===== src/rtl/fetch_unit.sv =====
// Instruction fetch front-end: sequential word fetches on a request/grant bus,
// a small {pc, instr} FIFO to decode, and redirect with stale-response discard.
module fetch_unit #(
    parameter logic [31:0] RESET_PC = 32'h0000_0000,
    parameter int          DEPTH    = 4
) (
    input  logic        clk,
    input  logic        rst_i,
    input  logic        redirect_i,
    input  logic [31:0] redirect_pc_i,
    output logic        mem_req_o,
    output logic [31:0] mem_addr_o,
    input  logic        mem_gnt_i,
    input  logic        mem_rvalid_i,
    input  logic [31:0] mem_rdata_i,
    output logic        instr_valid_o,
    output logic [31:0] instr_o,
    output logic [31:0] instr_pc_o,
    input  logic        instr_ready_i
);
    localparam int AW = $clog2(DEPTH);
    localparam int CW = AW + 1;

    logic [31:0]   fetch_pc, resp_pc;
    logic [CW-1:0] count, outstanding, discard;
    logic [CW-1:0] count_n, outstanding_n;
    logic [AW-1:0] rd_ptr, wr_ptr;
    logic          req_q, req_n;
    logic [31:0]   fifo_pc    [DEPTH];
    logic [31:0]   fifo_instr [DEPTH];

    logic gnt, rsp, drop, push, pop;
    logic [31:0] redirect_pc;

    assign gnt         = req_q & mem_gnt_i;
    assign rsp         = mem_rvalid_i & (outstanding != '0);
    assign drop        = rsp & (discard != '0);
    assign push        = rsp & ~drop;
    assign pop         = (count != '0) & instr_ready_i;
    assign redirect_pc = {redirect_pc_i[31:2], 2'b00};

    always_comb begin
        outstanding_n = outstanding + CW'(gnt) - CW'(rsp);
        count_n       = count + CW'(push) - CW'(pop);
        if (redirect_i) begin
            count_n = '0;
        end
        // request credit is evaluated on next-state values so the output stays registered
        req_n = ({1'b0, count_n} + {1'b0, outstanding_n}) < (CW+1)'(DEPTH);
    end

    always_ff @(posedge clk or posedge rst_i) begin
        if (rst_i) begin
            fetch_pc    <= RESET_PC;
            resp_pc     <= RESET_PC;
            count       <= '0;
            outstanding <= '0;
            discard     <= '0;
            rd_ptr      <= '0;
            wr_ptr      <= '0;
            req_q       <= 1'b0;
        end else begin
            outstanding <= outstanding_n;
            count       <= count_n;
            req_q       <= req_n;
            if (redirect_i) begin
                fetch_pc <= redirect_pc;
                resp_pc  <= redirect_pc;
                discard  <= outstanding_n;
                rd_ptr   <= '0;
                wr_ptr   <= '0;
            end else begin
                if (gnt) begin
                    fetch_pc <= fetch_pc + 32'd4;
                end
                if (push) begin
                    resp_pc <= resp_pc + 32'd4;
                    wr_ptr  <= wr_ptr + AW'(1);
                end
                if (drop) begin
                    discard <= discard - CW'(1);
                end
                if (pop) begin
                    rd_ptr <= rd_ptr + AW'(1);
                end
            end
        end
    end

    always_ff @(posedge clk) begin
        if (push) begin
            fifo_pc[wr_ptr]    <= resp_pc;
            fifo_instr[wr_ptr] <= mem_rdata_i;
        end
    end

    assign mem_req_o     = req_q;
    assign mem_addr_o    = fetch_pc;
    assign instr_valid_o = (count != '0);
    assign instr_o       = fifo_instr[rd_ptr];
    assign instr_pc_o    = fifo_pc[rd_ptr];
endmodule


===== config.mk =====
export PLATFORM = ihp-sg13g2
export DESIGN_NAME = fetch_unit
export DESIGN_NICKNAME = d
export VERILOG_FILES = /design/src/rtl/fetch_unit.sv
export SDC_FILE = /design/constraint.sdc
export NUM_CORES = 1
export LEC_CHECK = 0
export BUFFER_PORTS_ARGS = -buffer_cell sg13g2_buf_4
export CAP_MARGIN = 10
export CORE_ASPECT_RATIO = 2
export CORE_UTILIZATION = 58
export CTS_CLUSTER_SIZE = 4
export DETAILED_ROUTE_END_ITERATION = 10
export HOLD_SLACK_MARGIN = 0.1
export PLACE_DENSITY = 0.86
export SETUP_SLACK_MARGIN = 0.02
export SYNTH_ARGS = -nofsm -noshare
export SYNTH_HDL_FRONTEND = slang
export SYNTH_SLANG_ARGS = --single-unit

===== constraint.sdc =====
create_clock -name clk -period 2.7 [get_ports clk]
set_input_delay 0.54 -clock clk [delete_from_list [all_inputs] [get_ports clk]]
set_output_delay 0.54 -clock clk [all_outputs]
set_load 0.005 [all_outputs]

==> results of run 1 <==
[synthesized netlist by cell type (2+ instances only)]
master / count
nor3_1: 8
mux4_1: 62
buf_2: 33
dfrbpq_1: 322
and4_1: 8
nand2b_1: 4
o21ai_1: 20
xor2_1: 27
and3_1: 8
a21oi_1: 31
nand4_1: 18
buf_1: 59
nand2_1: 32
a21o_1: 4
a221oi_1: 2
or2_1: 5
xnor2_1: 32
nor2_1: 28
mux2_1: 279
nor2b_1: 5
and2_1: 7
buf_4: 4
inv_1: 13
nand3_1: 21
[routing by layer]
| layer | global-route usage [%] | vias up |
|---|---|---|
| Metal1 | - | 4889 |
| Metal2 | 31.0 | 4582 |
| Metal3 | 14.3 | 203 |
| Metal4 | 0.139 | 0 |
| Metal5 | 0 | - |
[registers in the layout, summed over array words and instances (netlist names)]
signal,cells
resp_pc,30
wr_ptr,2
rd_ptr,2
fifo_instr,128
discard,3
count,3
mem_addr_o,30
outstanding,3
fifo_pc,120
mem_req_o,1
[path summary, 6_finish.rpt]
kind                                               from                          end  slack (ns)  cells after the start
worst min register to register  fifo_pc[3][4]$_DFFE_PP_      fifo_pc[3][4]$_DFFE_PP_        0.28                      2
max in group asynchronous                         rst_i      resp_pc[11]$_DFFE_PP0P_        1.55                      4
min in group asynchronous                         rst_i   mem_addr_o[21]$_DFFE_PP0P_        0.60                      2
worst min-delay path            fifo_pc[3][4]$_DFFE_PP_      fifo_pc[3][4]$_DFFE_PP_        0.28                      2
worst max register to register   discard[0]$_DFFE_PP0P_  fifo_instr[0][19]$_DFFE_PP_        0.84                      7
worst max-delay path              rd_ptr[0]$_DFFE_PP0P_                  instr_o[20]        0.51                      4
[logic make-up (layout without fill, tap and decap cells)]
logic type | Yosys count | after routing | share of synthesized area [%]
other | 2 | 252 | 0.0540
xor gates and xnor gates | 59 | 59 | 3.19
muxes | 341 | 341 | 27.6
DFF | 322 | 322 | 58.7
AOI/OAI and AO/OA | 58 | 58 | 2.06
and+or+nand+nor | 149 | 149 | 5.12
buffers and inverters | 110 | 383 | 3.27
[critical path: stages, from the launching register on]
cell and delay [ns]:
dfrbpq_1 0.35, buf_2 0.28, buf_2 0.27, mux4_1 0.32
buf_4 0.10
[cell type report]
cell class,count,area [um2],area share [%]
multi-input cells,607,10200,28.3
tie cells,252,1830,5.07
inverters,13,70.8,0.196
clock buffers,113,5130,14.2
repair buffers,256,3060,8.49
clock inverters,1,7.26,0.0201
flip-flops and latches,322,15800,43.7
[cells in the final DEF, fill, tap and decap left out, types with 7 or more instances in the layout]
| cell type | count |
|---|---|
| dfrbpq_1 | 322 |
| nand2_1 | 32 |
| nand3_1 | 21 |
| tiehi | 248 |
| and2_1 | 7 |
| mux2_1 | 279 |
| nor2_1 | 28 |
| nor3_1 | 8 |
| a21oi_1 | 31 |
| mux4_1 | 62 |
| and4_1 | 8 |
| xnor2_1 | 32 |
| buf_1 | 74 |
| xor2_1 | 27 |
| buf_16 | 113 |
| o21ai_1 | 20 |
| and3_1 | 8 |
| inv_1 | 13 |
| buf_4 | 161 |
| buf_2 | 21 |
| nand4_1 | 18 |
[per-stage QoR]
step / utilization (%) / setup slack (ns) / power (W) / hold slack (ns) / instance area, um2
global placement: 67.5 / 0.432 / 0.0122 / 0.273 / 31000
detailed placement: 67.5 / 0.383 / 0.0123 / 0.281 / 31000
CTS: 78.7 / 0.404 / 0.0205 / 0.287 / 36100
global route: 78.7 / 0.333 / 0.0210 / 0.304 / 36100
floorplan: - / 0.664 / 0.0109 / 0.262 / 28700
finish: 78.7 / 0.509 / 0.0204 / 0.284 / 36100
[where the power goes]
group | total, W | switching [W] | internal (W)
Clock | 0.00809 | 0.00204 | 0.00604
Combinational | 0.00318 | 0.00113 | 0.00206
Sequential | 0.00916 | 0.000644 | 0.00852
Total | 0.0204 | 0.00381 | 0.0166
==> results.ini, run 1 <==
[global_routing]
grt_max_degree=17
gr-usage-all-layers_pct=10.9
grt-ovfl-total=0
antenna_found_initial=0
grt_pass1_wl_um=78900
grt_pass1_vias=10338

[die]
dieWidth_um=187
fp.coreArea_mm2=0.0459
ios=168
taps=0
die_h_um=339
row_count=80
dieArea_mm2=0.0636
start_util_pct=58.6

[worst_setup_path]
crit_fanout=8
cp.arrival_ns=1.65
crit_path_end_kind=output port
cp.required_ns=2.16
path_class=reg -> out
start_kind=flop

[final_layout]
antenna_cells=0
syn2layout_area_growth_pct=34.2
fillers=1488
fin_cells=1564
drive_gt1_share_pct=19.1
nets=1620

[place]
gp_congestion=0.539
place_hpwl_um=36400
portBuffers=161
place_inst=1450

[sta]
grt_setup_unrepaired=false
finalSetupViolCount=0
worstMarginPinSlew_ns=0.457
drv_fanout=1
post-route-min-period_ns=2.19
relSlewSlack_pct=81.8
final.setup.tns_ns=0
fin_crit_sh_pct=81.1
fmax_mhz=456
slew_violations=0
hold_viol_final=0
fin_skew_ns=0.00800

[clock_network]
cts_tree=built
cts_resized=0
clock-sinks=322
ctsHtreeMaxLevel=4
hold_buffers=0
cts_setup_buffers=0
cts_buffer_depth=3
clk_latency_ns=0.33
root_buffer=buf_16
path_clk_slew_ns=0.02
numCtsBuffers=98

[synth]
yosysSeqAreaShare_pct=58.7
yosysWarnings=1
synthCells=1041
netlist_area_mm2=0.0269
synth_cell_types=33
ys.flop_type=dfrbpq_1
synth_top_cell_by_area=dfrbpq_1
synth_top_cell_area_share_pct=58.7
syn_avg_cell_area_um2=25.8
synth_area_leaders=dfrbpq_1, mux2_1, mux4_1, xnor2_1, buf_1
synth_seq_cells=322

[route]
wirelength_um=52000
wl_metal2_um=30800
drt_iter0_markers=594
wl_per_cell_um=33.2
vias_per_cell=6.19
vias=9674
drtAntennaViolNets=0
route.detailed.drc=0
wl_metal3_um=19800
drtPass1Iterations=5
wl_metal4_um=1480
top_layer=Metal4

[status]
status=finished with violations
failed_checks=fanout limit

[flow_run]
cap_violations=0

[power]
ir_drop_v=0.00754
p_leak_nw=982
powerDensity_mw_per_mm2=566

[worst_hold_path]
min_path_type=reg -> reg

Power figures use the tool's default switching activity.
==> run 2: changes to the inputs <==
==> constraint.sdc (replaced) <==
create_clock -name clk -period 2.05 [get_ports clk]
set_input_delay 0.41 -clock clk [delete_from_list [all_inputs] [get_ports clk]]
set_output_delay 0.41 -clock clk [all_outputs]
set_load 0.005 [all_outputs]
==> run 2 against run 1 <==
Net effect:
- the flow still finishes with violations (fanout limit)
- clock skew increased by 0.0027 ns
- critical endpoint is now instr_o[16]
- die area unchanged
- worst hold slack got worse by 0.0047 ns
- highest routed layer unchanged
- core utilization increased by 0.58 points
- largest cell class unchanged
- clock-buffer cell count unchanged
==> results.ini, run 2 (synthesis gave the netlist of run 1 again) <==
[route]
drtPass1Iterations=4  ; was 5
vias=9709  ; was 9674
wl_per_cell_um=33.3  ; was 33.2 um
wl_metal2_um=31700  ; was 30800 um
wirelength_um=52700  ; was 52000 um
route.detailed.drc=0  ; unchanged
drtAntennaViolNets=0  ; unchanged
vias_per_cell=6.13  ; was 6.19
drt_iter0_markers=492  ; was 594
wl_metal4_um=960  ; was 1480 um
wl_metal3_um=20100  ; was 19800 um

[final_layout]
syn2layout_area_growth_pct=35.2  ; was 34.2%
multiInputGateArea_mm2=0.0102  ; unchanged
top_register=fifo_instr  ; unchanged
final_util_pct=79.2  ; was 78.7%
fin_cells=1585  ; was 1564
top_regs=fifo_instr (128), fifo_pc (120)  ; unchanged
regArea_mm2=0.0158  ; unchanged
mostFrequentLayoutCells=dfrbpq_1, mux2_1, tiehi, buf_4, buf_16  ; unchanged
final_area_mm2=0.0363  ; was 0.0361 mm2
drive_gt1_share_pct=20.4  ; was 19.1%
antenna_cells=0  ; unchanged
nets=1641  ; was 1620
fillers=1510  ; was 1488
largest_reg_flops=128  ; unchanged
final_common_cell=dfrbpq_1  ; unchanged

[clock_network]
clock-sinks=322  ; unchanged
cts_resized=0  ; unchanged
path_clk_slew_ns=0.02  ; about the same
clk_latency_ns=0.32  ; was 0.33 ns
hold_buffers=0  ; unchanged
numCtsBuffers=98  ; unchanged
cts_tree=built  ; unchanged
cts_setup_buffers=0  ; unchanged
cts_buffer_depth=3  ; unchanged
root_buffer=buf_16  ; unchanged
ctsHtreeMaxLevel=4  ; unchanged

[worst_setup_path]
cp.buffers_inverters=4  ; was 3
critical_path.max_stage_delay_ns=0.32  ; was 0.35 ns
rrSetupSlack_ns=0.32  ; was 0.84 ns
path_delay_family=buffers and inverters  ; unchanged
r2r_start=resp_pc[8]$_DFFE_PP0P_  ; was discard[0]$_DFFE_PP0P_
cp-startpoint=rd_ptr[0]$_DFFE_PP0P_  ; unchanged
cp.arrival_ns=1.47  ; was 1.65 ns
path_class=reg -> out  ; unchanged
crit_fanout=7  ; was 8
crit_chain=buf_8 > buf_2 > buf_1 > mux4_1 > buf_4  ; was buf_2 > buf_2 > mux4_1 > buf_4
start_kind=flop  ; unchanged
reg2reg_depth=7  ; unchanged
rr_endpoint=resp_pc[30]$_DFFE_PP0P_  ; was fifo_instr[0][19]$_DFFE_PP_
crit_path_end_kind=output port  ; unchanged
path_depth=5  ; was 4
cp.required_ns=1.64  ; was 2.16 ns
critPathSlowestCell=mux4_1  ; was dfrbpq_1

[place]
portBuffers=161  ; unchanged
place_inst=1471  ; was 1450
place_hpwl_um=36400  ; about the same
dpl-instance-area_mm2=0.0312  ; was 0.0310 mm2
gp_congestion=0.541  ; was 0.539

[die]
row_count=80  ; unchanged
die_h_um=339  ; unchanged
dieArea_mm2=0.0636  ; unchanged
fp.coreArea_mm2=0.0459  ; unchanged
start_util_pct=58.6  ; unchanged
ios=168  ; unchanged
taps=0  ; unchanged
dieWidth_um=187  ; unchanged

[sta]
post-route-min-period_ns=1.88
finalHoldWorstSlack_ns=0.279  ; was 0.284 ns
finalSetupViolCount=0  ; unchanged
final.setup.tns_ns=0  ; unchanged
fin_skew_ns=0.0107  ; was 0.00800 ns
fin_crit_sh_pct=91.6
drv_fanout=1  ; unchanged
slew_violations=0  ; unchanged
hold_viol_final=0  ; unchanged
grt_setup_unrepaired=false  ; unchanged
relSlewSlack_pct=89.0  ; was 81.8%
worstMarginPinSlew_ns=0.275  ; was 0.457 ns
fmax_mhz=533

[worst_hold_path]
min_path_type=in -> reg  ; was reg -> reg
whs_path_depth=2  ; unchanged
hold_end=mem_addr_o[28]$_DFFE_PP0P_  ; was fifo_pc[3][4]$_DFFE_PP_
hold_path.startpoint=redirect_i  ; was fifo_pc[3][4]$_DFFE_PP_

[global_routing]
grt_pass1_wl_um=81000  ; was 78900 um
grt_max_degree=17  ; unchanged
grt_pass1_vias=10509  ; was 10338
antenna_found_initial=0  ; unchanged
grt-ovfl-total=0  ; unchanged
gr-usage-all-layers_pct=11.1  ; was 10.9%

[power]
ir_drop_v=0.0158  ; was 0.00754 V
combPwrFrac_pct=15.9  ; was 15.6%
pwr-share-seq_pct=44.7  ; was 44.8%
powerDensity_mw_per_mm2=742  ; was 566 mW/mm2
p_leak_nw=970  ; was 982 nW
internal-power_w=0.0219  ; was 0.0166 W
power.share.switching_pct=18.7  ; about the same
clockPowerShare_pct=39.5  ; was 39.6%
switchingPower_w=0.00505  ; was 0.00381 W

[flow_run]
cap_violations=0  ; unchanged

[status]
status=finished with violations  ; unchanged
failed_checks=fanout limit  ; unchanged

run 2: cell count changes in the layout (fill, tap and decap cells not counted):
| cell | change |
|---|---|
| buf_2 | +19 |
| buf_1 | -5 |
| buf_4 | +4 |
| buf_8 | +3 |
run 2: layout make-up:
class,instances,share of cell area [%]
Clock buffer,113,14.1
Sequential cell,322,43.4
Timing Repair Buffer,277,9.16
Inverter,13,0.195
Multi-Input combinational cell,607,28.1
Tie cell,252,5.03
Clock inverter,1,0.0200
run 2: worst max path at each step:
stage,endpoint,slack (ns)
CTS,instr_o[16],0.12
detailed placement,resp_pc[30]$_DFFE_PP0P_,0.16
floorplan,count[0]$_DFF_PP0_,0.14
global placement,resp_pc[29]$_DFFE_PP0P_,0.22
finish,instr_o[16],0.17
global route,instr_o[16],0.05
run 2: routing by layer:
layer,GRT usage (%),share of wire (%)
Metal5,0,0
Metal3,14.6,38
Metal4,0,1.8
Metal2,31.8,60
run 2: stage by stage:
| stage | power, W | worst slack, ns |
|---|---|---|
| floorplan | 0.0144 | 0.144 |
| global placement | 0.0161 | 0.217 |
| detailed placement | 0.0163 | 0.162 |
| CTS | 0.0271 | 0.115 |
| global route | 0.0278 | 0.0525 |
| finish | 0.0270 | 0.172 |
run 2: power by group through the flow:
stage	clock, W	sequential [W]	combinational, W
2_1_floorplan	0	0.0117	0.00269
3_5_place_dp	0	0.0121	0.00422
5_1_grt	0.0110	0.0122	0.00463
4_1_cts	0.0107	0.0121	0.00433
3_3_place_gp	0	0.0120	0.00414
6_report	0.0106	0.0121	0.00428
==> run 3: changes to the inputs <==
--- a/config.mk
+++ b/config.mk
@@ -8,12 +8,14 @@
 export BUFFER_PORTS_ARGS = -buffer_cell sg13g2_buf_4
 export CAP_MARGIN = 10
 export CORE_ASPECT_RATIO = 2
-export CORE_UTILIZATION = 58
+export CORE_UTILIZATION = 60
 export CTS_CLUSTER_SIZE = 4
 export DETAILED_ROUTE_END_ITERATION = 10
 export HOLD_SLACK_MARGIN = 0.1
-export PLACE_DENSITY = 0.86
+export MAX_ROUTING_LAYER = Metal4
+export PLACE_DENSITY = 0.88
 export SETUP_SLACK_MARGIN = 0.02
+export SKIP_LAST_GASP = 1
 export SYNTH_ARGS = -nofsm -noshare
 export SYNTH_HDL_FRONTEND = slang
 export SYNTH_SLANG_ARGS = --single-unit
==> constraint.sdc (replaced) <==
create_clock -name clk -period 2.22 [get_ports clk]
set_input_delay 0.444 -clock clk [delete_from_list [all_inputs] [get_ports clk]]
set_output_delay 0.444 -clock clk [all_outputs]
set_load 0.005 [all_outputs]
==> run 3 against run 2 <==
Net effect:
- the run still ends with fanout limit unresolved
- critical path depth decreased by 1
- combinational power shrank 8.2%
- first-iteration DRC count increased by 19%
- clock skew increased by 0.0047 ns
- register-to-register slack better by 0.03 ns
- power is 7.6% lower
- sequential share of layout area increased by 0.065 points
- routed wire length is 1.5% higher
- critical endpoint is now instr_o[10]
- largest cell class unchanged
- largest power group unchanged
- highest routed layer unchanged
==> results.ini, run 3 (synthesis gave the netlist of run 1 again) <==
[status]
status=finished with violations  ; unchanged
failed_checks=fanout limit  ; unchanged

[sta]
final.setup.tns_ns=0  ; unchanged
fin_crit_sh_pct=89.4
post-route-min-period_ns=1.98
slew_violations=0  ; unchanged
drv_fanout=1  ; unchanged
relSlewSlack_pct=84.0  ; was 89.0%
grt_setup_unrepaired=false  ; unchanged
fmax_mhz=504
setup_ws_ns=0.235  ; was 0.172 ns
finalSetupViolCount=0  ; unchanged
hold_viol_final=0  ; unchanged
fin_skew_ns=0.0154  ; was 0.0107 ns
worstMarginPinSlew_ns=0.401  ; was 0.275 ns

[global_routing]
antenna_found_initial=0  ; unchanged
grt_busiest_layer=Metal2  ; unchanged
gr-usage-all-layers_pct=16.1  ; was 11.1%
grt_pass1_vias=10600  ; was 10509
gr-usage-metal3_pct=15.2  ; was 14.6%
grt-ovfl-total=0  ; unchanged
grt_use_metal4_pct=0.460  ; was 0%
grtUsagemetal2_pct=32.7  ; was 31.8%
grt_max_degree=17  ; unchanged
grt_pass1_wl_um=81900  ; was 81000 um

[flow_run]
cap_violations=0  ; unchanged

[final_layout]
antenna_cells=0  ; unchanged
nets=1635  ; was 1641
drive_gt1_share_pct=19.4  ; was 20.4%
largest_reg_flops=128  ; unchanged
mostFrequentLayoutCells=dfrbpq_1, mux2_1, tiehi, buf_4, buf_16  ; unchanged
fillers=1335  ; was 1510
top_regs=fifo_instr (128), fifo_pc (120)  ; unchanged
syn2layout_area_growth_pct=35.0  ; was 35.2%
top_register=fifo_instr  ; unchanged
final_common_cell=dfrbpq_1  ; unchanged

[route]
wirelength_um=53500  ; was 52700 um
drtAntennaViolNets=0  ; unchanged
wl_per_cell_um=33.9  ; was 33.3 um
drtPass1Iterations=4  ; unchanged
drt_iter0_markers=587  ; was 492
vias_per_cell=6.28  ; was 6.13
route.detailed.drc=0  ; unchanged
vias=9924  ; was 9709

[die]
die_h_um=334  ; was 339 um
dieWidth_um=185  ; was 187 um
dieArea_mm2=0.0617  ; was 0.0636 mm2
taps=0  ; unchanged
fp.coreArea_mm2=0.0440  ; was 0.0459 mm2
ios=168  ; unchanged
row_count=78  ; was 80
start_util_pct=61.1  ; was 58.6%

[worst_setup_path]
path_delay_family=buffers and inverters  ; unchanged
crit_fanout=8  ; was 7
cp_common_cell=buf_2
cp.required_ns=1.78  ; was 1.64 ns
crit_path_end_kind=output port  ; unchanged
path_class=reg -> out  ; unchanged
start_kind=flop  ; unchanged
critical_path.max_stage_delay_ns=0.30  ; was 0.32 ns
critPathSlowestCell=dfrbpq_1  ; was mux4_1
crit_chain=buf_2 > buf_2 > mux4_1 > buf_4  ; was buf_8 > buf_2 > buf_1 > mux4_1 > buf_4
cp.buffers_inverters=3  ; was 4
cp.arrival_ns=1.54  ; was 1.47 ns

[place]
place_hpwl_um=36700  ; was 36400 um
place_ws_ns=0.250  ; was 0.162 ns
gp_congestion=0.681  ; was 0.541
portBuffers=161  ; unchanged

[clock_network]
root_buffer=buf_16  ; unchanged
cts_buffer_depth=3  ; unchanged
cts_resized=0  ; unchanged
clk_latency_ns=0.33  ; was 0.32 ns
clock-sinks=322  ; unchanged
hold_buffers=0  ; unchanged
path_clk_slew_ns=0.02  ; about the same
numCtsBuffers=98  ; unchanged
cts_setup_buffers=0  ; unchanged
cts_tree=built  ; unchanged
ctsHtreeMaxLevel=4  ; unchanged

[worst_hold_path]
min_path_type=reg -> reg  ; was in -> reg

[power]
p_leak_nw=860  ; was 970 nW
ir_drop_v=0.00820  ; was 0.0158 V
powerDensity_mw_per_mm2=687  ; was 742 mW/mm2

==> run 3: final cells by class <==
class	count	area [um2]	area share (%)
Clock buffer	113	5130	14.1
Clock inverter	1	7.26	0.0200
Inverter	13	70.8	0.195
Multi-Input combinational cell	607	10200	28.1
Sequential cell	322	15800	43.5
Tie cell	252	1830	5.04
Timing Repair Buffer	271	3270	9.02
==> run 3: path summary, 6_finish.rpt <==
path	startpoint	to	slack (ns)	depth (start not counted)
max	rd_ptr[0]$_DFFE_PP0P_	instr_o[10]	0.24	4
min	fifo_pc[2][19]$_DFFE_PP_	fifo_pc[2][19]$_DFFE_PP_	0.29	2
min reg2reg	fifo_pc[2][19]$_DFFE_PP_	fifo_pc[2][19]$_DFFE_PP_	0.29	2
min in group asynchronous	rst_i	mem_addr_o[30]$_DFFE_PP0P_	0.41	2
max in group asynchronous	rst_i	resp_pc[8]$_DFFE_PP0P_	1.27	4
max reg2reg	resp_pc[8]$_DFFE_PP0P_	resp_pc[29]$_DFFE_PP0P_	0.35	7
==> run 3: stage by stage <==
step	area [um2]	power (W)	utilization, %	hold WS, ns	std cells
after floorplan	28700	0.0133	-	0.262	1291
after global placement	31200	0.0148	70.8	0.273	1465
after detailed placement	31200	0.0150	70.8	0.284	1465
after CTS	36300	0.0250	82.5	0.281	1579
after global routing	36300	0.0257	82.5	0.225	1579
final	36300	0.0249	82.5	0.292	1579
==> run 3: worst min-delay path, stage by stage (launching register included) <==
cell and delay (ns):
dfrbpq_1 0.18, nand2_1 0.04, o21ai_1 0.04
==> run 3: per-layer routing <==
layer,vias to the layer above,wire (um)
Metal5,-,0
Metal4,0,1920
Metal3,272,20200
Metal2,4746,31300
Metal1,4906,-
==> run 3: where the power goes <==
part / switching (W) / total [W] / internal (W)
Combinational: 0.00140 / 0.00393 / 0.00253
Sequential: 0.000797 / 0.0112 / 0.0104
Clock: 0.00250 / 0.00985 / 0.00735
